File: src/rtl/nano_cpu_pkg.sv
// nano_cpu_pkg
// Shared definitions for the nano_cpu multicycle core: datapath widths, FSM
// state encodings, the opcode enumeration and the instruction field layout.
// No ports; imported by nano_cpu and nano_cpu_alu.

package nano_cpu_pkg;

    localparam int DATA_W = 16;
    localparam int ADDR_W = 8;
    localparam int NREG   = 16;
    localparam int RIDX_W = 4;

    // State codes kept as plain constants so external tools can decode state
    // values without knowing about the enum type.
    localparam logic [1:0] ST_FETCH = 2'd0;
    localparam logic [1:0] ST_EXEC  = 2'd1;
    localparam logic [1:0] ST_HALT  = 2'd2;

    typedef enum logic [1:0] {
        FETCH = ST_FETCH,
        EXEC  = ST_EXEC,
        HALT  = ST_HALT
    } state_t;

    // Opcodes 9..E are not listed: they decode as NOP.
    typedef enum logic [3:0] {
        OP_READ   = 4'h0,
        OP_JUMP   = 4'h1,
        OP_WRITE  = 4'h2,
        OP_BRANCH = 4'h3,
        OP_XOR    = 4'h4,
        OP_SUB    = 4'h5,
        OP_ADD    = 4'h6,
        OP_LESS   = 4'h7,
        OP_INC    = 4'h8,
        OP_END    = 4'hF
    } opcode_t;

    // op | t | a | b ; memory/branch target is {t, a}.
    typedef struct packed {
        logic [3:0] op;
        logic [3:0] t;
        logic [3:0] a;
        logic [3:0] b;
    } instr_t;

endpackage

File: src/rtl/nano_cpu_alu.sv
// nano_cpu_alu
// Combinational ALU for the register-to-register opcodes.
// Ports:
//   op_i     opcode of the instruction in EXEC
//   a_i      value of R[a]
//   b_i      value of R[b]
//   result_o 16-bit result (XOR, SUB, ADD, LESS, INC); zero for other opcodes

module nano_cpu_alu
    import nano_cpu_pkg::*;
(
    input  opcode_t           op_i,
    input  logic [DATA_W-1:0] a_i,
    input  logic [DATA_W-1:0] b_i,
    output logic [DATA_W-1:0] result_o
);

    always_comb begin
        result_o = '0;
        case (op_i)
            OP_XOR:  result_o = a_i ^ b_i;
            OP_SUB:  result_o = a_i - b_i;
            OP_ADD:  result_o = a_i + b_i;
            // Unsigned compare, result is a 0/1 flag.
            OP_LESS: result_o = (a_i < b_i) ? 16'h0001 : 16'h0000;
            // INC works on R[b], which arrives on b_i.
            OP_INC:  result_o = b_i + 16'd1;
            default: result_o = '0;
        endcase
    end

endmodule

File: src/rtl/nano_cpu.sv
// nano_cpu
// Minimal 16-bit multicycle CPU. Every instruction takes a FETCH cycle and an
// EXEC cycle; END parks the core in HALT until reset. Sits on a single memory
// port with combinational read and synchronous write.
// Ports:
//   ck       clock, all state updates on the rising edge
//   rst      synchronous active-high reset
//   address  memory address (PC on fetch, {t,a} on READ/WRITE)
//   dataR    memory read data, valid in the same cycle as address
//   dataW    memory write data, always R[b]
//   ce       memory access enable (fetch, READ, WRITE)
//   we       memory write enable (WRITE only)
// Memory handshake: there is no stall. The memory must return dataR in the
// cycle that address is presented with ce=1, and must commit dataW on the
// rising edge that ends a cycle with we=1.

module nano_cpu
    import nano_cpu_pkg::*;
(
    input  logic              ck,
    input  logic              rst,
    output logic [ADDR_W-1:0] address,
    input  logic [DATA_W-1:0] dataR,
    output logic [DATA_W-1:0] dataW,
    output logic              ce,
    output logic              we
);

    state_t              state_q, state_d;
    logic [ADDR_W-1:0]   pc_q, pc_d;
    instr_t              ir_q, ir_d;
    logic [DATA_W-1:0]   regs_q [NREG];

    logic                rf_we;
    logic [RIDX_W-1:0]   rf_waddr;
    logic [DATA_W-1:0]   rf_wdata;

    opcode_t             op;
    logic [ADDR_W-1:0]   target;
    logic [DATA_W-1:0]   rs_a;
    logic [DATA_W-1:0]   rs_b;
    logic [DATA_W-1:0]   alu_res;

    assign op     = opcode_t'(ir_q.op);
    assign target = {ir_q.t, ir_q.a};
    // Both sources come from the current register contents, so an
    // instruction may name the same register as source and destination.
    assign rs_a   = regs_q[ir_q.a];
    assign rs_b   = regs_q[ir_q.b];
    assign dataW  = rs_b;

    nano_cpu_alu u_alu (
        .op_i     (op),
        .a_i      (rs_a),
        .b_i      (rs_b),
        .result_o (alu_res)
    );

    // Next-state and register-file write control.
    always_comb begin
        state_d  = state_q;
        pc_d     = pc_q;
        ir_d     = ir_q;
        rf_we    = 1'b0;
        rf_waddr = ir_q.t;
        rf_wdata = alu_res;
        case (state_q)
            FETCH: begin
                ir_d    = instr_t'(dataR);
                pc_d    = pc_q + 8'd1;
                state_d = EXEC;
            end
            EXEC: begin
                state_d = FETCH;
                case (op)
                    OP_READ: begin
                        rf_we    = 1'b1;
                        rf_waddr = ir_q.b;
                        rf_wdata = dataR;
                    end
                    OP_JUMP:   pc_d = target;
                    OP_BRANCH: if (rs_b != '0) pc_d = target;
                    OP_XOR, OP_SUB, OP_ADD, OP_LESS: rf_we = 1'b1;
                    OP_INC: begin
                        rf_we    = 1'b1;
                        rf_waddr = ir_q.b;
                    end
                    OP_END:  state_d = HALT;
                    default: ;
                endcase
            end
            HALT:    state_d = HALT;
            default: state_d = FETCH;
        endcase
    end

    // Memory port: idle (address=PC) except on fetch and on READ/WRITE EXEC.
    // Reset forces the port fully quiet regardless of the current state.
    always_comb begin
        address = pc_q;
        ce      = 1'b0;
        we      = 1'b0;
        if (rst) begin
            address = '0;
        end else begin
            case (state_q)
                FETCH: ce = 1'b1;
                EXEC: begin
                    if (op == OP_READ) begin
                        address = target;
                        ce      = 1'b1;
                    end else if (op == OP_WRITE) begin
                        address = target;
                        ce      = 1'b1;
                        we      = 1'b1;
                    end
                end
                default: ;
            endcase
        end
    end

    always_ff @(posedge ck) begin
        if (rst) begin
            state_q <= FETCH;
            pc_q    <= '0;
            ir_q    <= '0;
            for (int i = 0; i < NREG; i++) begin
                regs_q[i] <= '0;
            end
        end else begin
            state_q <= state_d;
            pc_q    <= pc_d;
            ir_q    <= ir_d;
            if (rf_we) begin
                regs_q[rf_waddr] <= rf_wdata;
            end
        end
    end

endmodule

File: config.mk
export PLATFORM = ihp-sg13g2
export DESIGN_NAME = nano_cpu
export DESIGN_NICKNAME = d
export VERILOG_FILES = /design/src/rtl/nano_cpu_pkg.sv /design/src/rtl/nano_cpu_alu.sv /design/src/rtl/nano_cpu.sv
export SDC_FILE = /design/constraint.sdc
export NUM_CORES = 1
export LEC_CHECK = 0
export BUFFER_PORTS_ARGS = -buffer_cell sg13g2_buf_2
export CAP_MARGIN = 25
export CORE_ASPECT_RATIO = 1.5
export CORE_UTILIZATION = 64
export CTS_CLUSTER_DIAMETER = 30
export DETAILED_ROUTE_END_ITERATION = 10
export MAX_ROUTING_LAYER = Metal4
export PLACE_DENSITY_LB_ADDON = 0.12
export SKIP_CTS_REPAIR_TIMING = 1
export SYNTH_ARGS = -nofsm -noshare
export SYNTH_HDL_FRONTEND = slang
export SYNTH_HIERARCHICAL = 1
export SYNTH_SLANG_ARGS = --single-unit
File: constraint.sdc
create_clock -name ck -period 4.65 [get_ports ck]
set_input_delay 0.2325 -clock ck [delete_from_list [all_inputs] [get_ports ck]]
set_output_delay 0.2325 -clock ck [all_outputs]
set_load 0.1 [all_outputs]
# Word level (Yosys, flattened, before mapping)
# Memories as Yosys holds them, arrays and structs flattened. A register that Yosys moved wholly into a read port is not among the register bits.
# Cells that the tools add are included.
[word_totals]
mem_count = 1
reg_bits = 26
word_cells = 70
in_bits = 18
mem_bits_rw = 256
[classes]
order_cmp = 1
eq_ne = 13
add_sub_neg = 4
reduce_logical = 8
bitwise = 1
muxes = 36
[mem_list]
columns = ["name", "depth", "word_bits", "rd", "rd_clocked_by_memory_dff", "wr", "line", "rtl"]
rows = [
  ["regs_q", 16, 16, 2, 2, 16, "nano_cpu.sv:32", "logic [DATA_W-1:0] regs_q [NREG];"],
]
[ops]
columns = ["cell", "n"]
rows = [
  ["16-bit one-hot mux with 5 select lines", 1],
  ["16-bit 2-to-1 mux", 3],
  ["8-bit 2-to-1 mux", 5],
  ["8-bit one-hot mux with 2 select lines", 2],
  ["4-bit 2-to-1 mux", 7],
  ["16-bit by 1-bit adder with 16-bit output (second input constant)", 1],
  ["16-bit adder", 1],
  ["4-bit by 3-bit equality test with 1-bit output (second input constant)", 4],
  ["16-bit less-than comparator", 1],
  ["16-bit nonzero test", 1],
  ["16-bit OR reduction", 1],
  ["16-bit subtractor", 1],
  ["16-bit XOR", 1],
  ["1-bit 2-to-1 mux", 15],
  ["8-bit by 1-bit adder with 8-bit output (second input constant)", 1],
  ["4-bit by 2-bit equality test with 1-bit output (second input constant)", 2],
  ["4-bit equality test (second input constant)", 2],
  ["2-bit one-hot mux with 3 select lines", 1],
  ["6-bit OR reduction", 1],
  ["4-bit by 1-bit equality test with 1-bit output (second input constant)", 1],
  ["4-bit logical NOT", 1],
  ["3-bit by 1-bit inequality test with 1-bit output (second input constant)", 1],
  ["3-bit inequality test (second input constant)", 1],
  ["3-bit AND reduction", 1],
  ["7 further kinds", 7],
]

# Depth between registers and ports, before layout
[logic_depth]
ltp_word = 9
mapped_depth = 24
depth_no_buf = 17

# Cells and area by module
# The synthesis kept the hierarchy.
[modules_own_cells]
columns = ["module", "n_inst", "seq_area_each_um2", "cells_each", "area_each_um2"]
rows = [
  ["nano_cpu", 1, 14206.8, 1421, 31946.9],
  ["nano_cpu_alu", 1, 0.0, 393, 4030.7],
]

# Worst setup path before layout
# Ideal clock, no wire load.
[synth_path]
kind = "reg-to-reg"
start = "register with a tool-made name"
end = "memory regs_q[13][15]"
path_slack_ns = 1.185
period_less_slack_ns = 3.465
t_arrival_ns = 3.343
setup_ns = 0.122
stages_incl_launch_ff = 25
required_ns = 4.528
path_cell_list = "dfrbpq_1 -> buf_16 -> buf_8 -> mux4_1 -> a22oi_1 -> nand2_1 -> buf_16 -> nor2b_2 -> o21ai_1 -> nand4_1 -> nand4_1 -> buf_4 -> a221oi_1 -> buf_4 -> o21ai_1 -> nand4_1 -> a21o_2 -> nand2b_2 -> nand3b_1 -> xnor2_1 -> o21ai_1 -> mux2_1 -> buf_2 -> buf_2 -> mux2_1"
[synth_lines]
columns = ["item", "line"]
rows = [
  ["to (decl)", "nano_cpu.sv:32"],
]

==> qor.yml <==
ys_top_cells_by_area: "dfrbpq_1 (39%), mux4_1 (15%), mux2_1 (14%), nor2b_1 (7.2%), nand2_1 (2.5%)"
critPathBufInv: 5
netlist_area_um2: 35980
drv_cap: 0
cp_top_family: "buffers and inverters"
syn_area_per_cell_um2: 19.83
cts-buffers-inserted: 85
fillCellCount: 2140
status: "finished, violations left"
cp_slowest_cell: "buf_1"
fanout_violations: 1
path_class: "flip-flop to flip-flop"
initial_utilization_pct: 64.91
grt_pass1_wl_mm: 119.9
power_mw: 8.531
rsz0062_at_grt: "false"
drt_iter0_markers: 1206
hold_class: "input port to flip-flop"
wl_mm: 79.91
insertion_delay_ns: 0.33
dieArea_um2: 74380
skew_ns: 0.02541
via_per_inst: 6.796
layout_common_cells: "dfrbpq_1 (290), tiehi (290), nor2b_1 (287), mux2_1 (281), buf_1 (196)"
die_x_um: 228.6
grt_pass1_vias: 15270
violations: "fanout limit"
max-slew-margin-rel_pct: 64.14
setup_violations: 0
netlist_instances: 1814
max_freq_mhz: 245.6
place.gp.congestion: 0.6029
fin_crit_sh_pct: 87.56
overflow: 0
synth_seq_area_share_pct: 39.49
critPathMaxStageDelay_ns: 0.42
grt_usage_pct: 19.40
synth_top_area_share_pct: 39.49
crit_fanout: 8
tap_cells: 0
cp.required_ns: 4.84
clk_pin_slew_ns: 0.02
final_nets: 2244
pin_count: 44
finalHoldViolCount: 0
die_y_um: 325.4
maxSlewViolCount: 0
clock_path_buffers: 3
yosys_warnings: 4
htreeDepth: 4
port_buffers: 43
cts-root-buf: "buf_16"
diodes: 0
fin_crit_ns: 4.071
grt_antenna_before_repair: 0
cts_tree: "built"
drtAntennaViolNets: 0
cp.arrival_ns: 4.26
ys_seq_elements: 290
end_kind: "flip-flop"
irDropWorstVdd_mv: 5.958
rows: 76
drt_pass1_iterations: 5
crit_top_cell: "buf_1"
synth.distinct_cells: 42
power.leakage_nw: 1148
cp_cell_sequence: "buf_1 -> buf_1 -> buf_1 -> mux4_1 -> a22oi_1 -> nand2_2 -> buf_1 -> nand2_1 -> nor2_1 -> or2_1 -> nor3_1 -> a21oi_1 -> nor3_2 -> and4_2 -> nand3_1 -> nand3_1 -> xnor2_1 -> o21ai_1 -> mux2_1 -> buf_1 -> mux2_1"
p_per_area_nw_per_um2: 201.4
drive_gt1_share_pct: 9.886
num_vias: 15540
cts_sinks: 290
crit_path_start_kind: "flip-flop"
fin_setup_tns_ns: 0
core_area_um2: 55430
worst_slew_pin_slew_ns: 0.8992
route.detailed.wl_per_inst_um: 34.96
grt_max_degree: 17
area_delta_synth_final_pct: 17.74
synthDominantAreaCellType: "dfrbpq_1"
dp.final_hpwl_mm: 57.26
drc: 0
-- kinds of logic after synthesis --
logic type	after synthesis	share of synthesized area (%)
and+or+nand+nor	599	15.10
muxes	427	29.63
DFF	290	39.49
buffers and inverters	250	8.341
AOI/OAI and AO/OA	204	5.683
xor gates and xnor gates	43	1.735
other	1	0.02017
-- metal layers --
layer | wire length, um | part of all wire, % | GRT usage [%] | vias to the layer above
Metal1 | - | - | - | 7396
Metal2 | 41790 | 52 | 36.84 | 7373
Metal3 | 31450 | 39 | 19.55 | 766
Metal4 | 6670 | 8.3 | 1.767 | 0
Metal5 | 0 | 0 | - | -
-- cell type report --
cell class              instances  area [um2]  area share [%]
clock buffers                 109        4879           11.52
clock inverters                38       304.8          0.7195
inverters                      38       208.7          0.4925
multi-input cells            1273       18760           44.29
flip-flops and latches        290       14210           33.54
tie cells                     290        2105           4.968
repair buffers                248        1894           4.471
-- sequential cells by signal (all words and copies together), names as in the netlist, named ones only --
signal / cells
ir_q: 12
pc_q: 8
op: 4
regs_q: 256
state_q: 2
-- synth_stat cells (all sizes together) --
master  number
buf        212
nand2      130
xnor2       36
mux2       281
tiehi        1
and3        13
a221oi       4
mux4       146
dfrbpq     290
nor2b      292
o21ai       72
xor2         7
nand4       13
nor4         6
or2          9
and4         4
a21oi       62
inv         38
nor2        41
or4          1
or3          3
nor3        16
nand3b       9
and2        22
nand3       21
nand2b      19
a21o        14
a22oi       52
-- worst register-to-register path, stage delays in order, from the launching register on --
cell,delay [ns]
dfrbpq_1,0.35
buf_1,0.34
buf_1,0.28
buf_1,0.42
mux4_1,0.37
a22oi_1,0.13
nand2_2,0.14
buf_1,0.18
nand2_1,0.08
nor2_1,0.05
or2_1,0.14
nor3_1,0.19
a21oi_1,0.13
nor3_2,0.08
and4_2,0.22
nand3_1,0.10
nand3_1,0.07
xnor2_1,0.09
o21ai_1,0.09
mux2_1,0.17
buf_1,0.19
mux2_1,0.14
-- power by group --
| group | internal [mW] | switching [mW] |
|---|---|---|
| sequential | 3.41 | 0.0220 |
| clock | 3.39 | 1.22 |
| combinational | 0.241 | 0.247 |
| total | 7.04 | 1.49 |
-- path summary, 6_finish.rpt --
kind,endpoint,cells after the start,startpoint,slack [ns]
max reg2reg,regs_q[3][14],21,flip-flop,0.58
min,ir_q[8],3,dataR[8],0.10
min reg2reg,flip-flop,2,ir_q[1],0.33
max,regs_q[3][14],21,flip-flop,0.58
-- metrics by stage --
| step | instances | hold WS (ns) | cell area, um2 | setup WS (ns) | util [%] |
|---|---|---|---|---|---|
| floorplan | 2103 | 0.2857 | 38080 | 1.185 | - |
| global placement | 2139 | 0.3051 | 37180 | 0.7800 | 67.07 |
| detailed placement | 2139 | 0.3163 | 37180 | 0.7070 | 67.07 |
| CTS | 2286 | 0.07542 | 42360 | 0.6385 | 76.42 |
| global route | 2286 | 0.02414 | 42360 | 0.3097 | 76.42 |
| finish | 2286 | 0.1040 | 42360 | 0.5786 | 76.42 |
(Power assumes the default switching activity.)
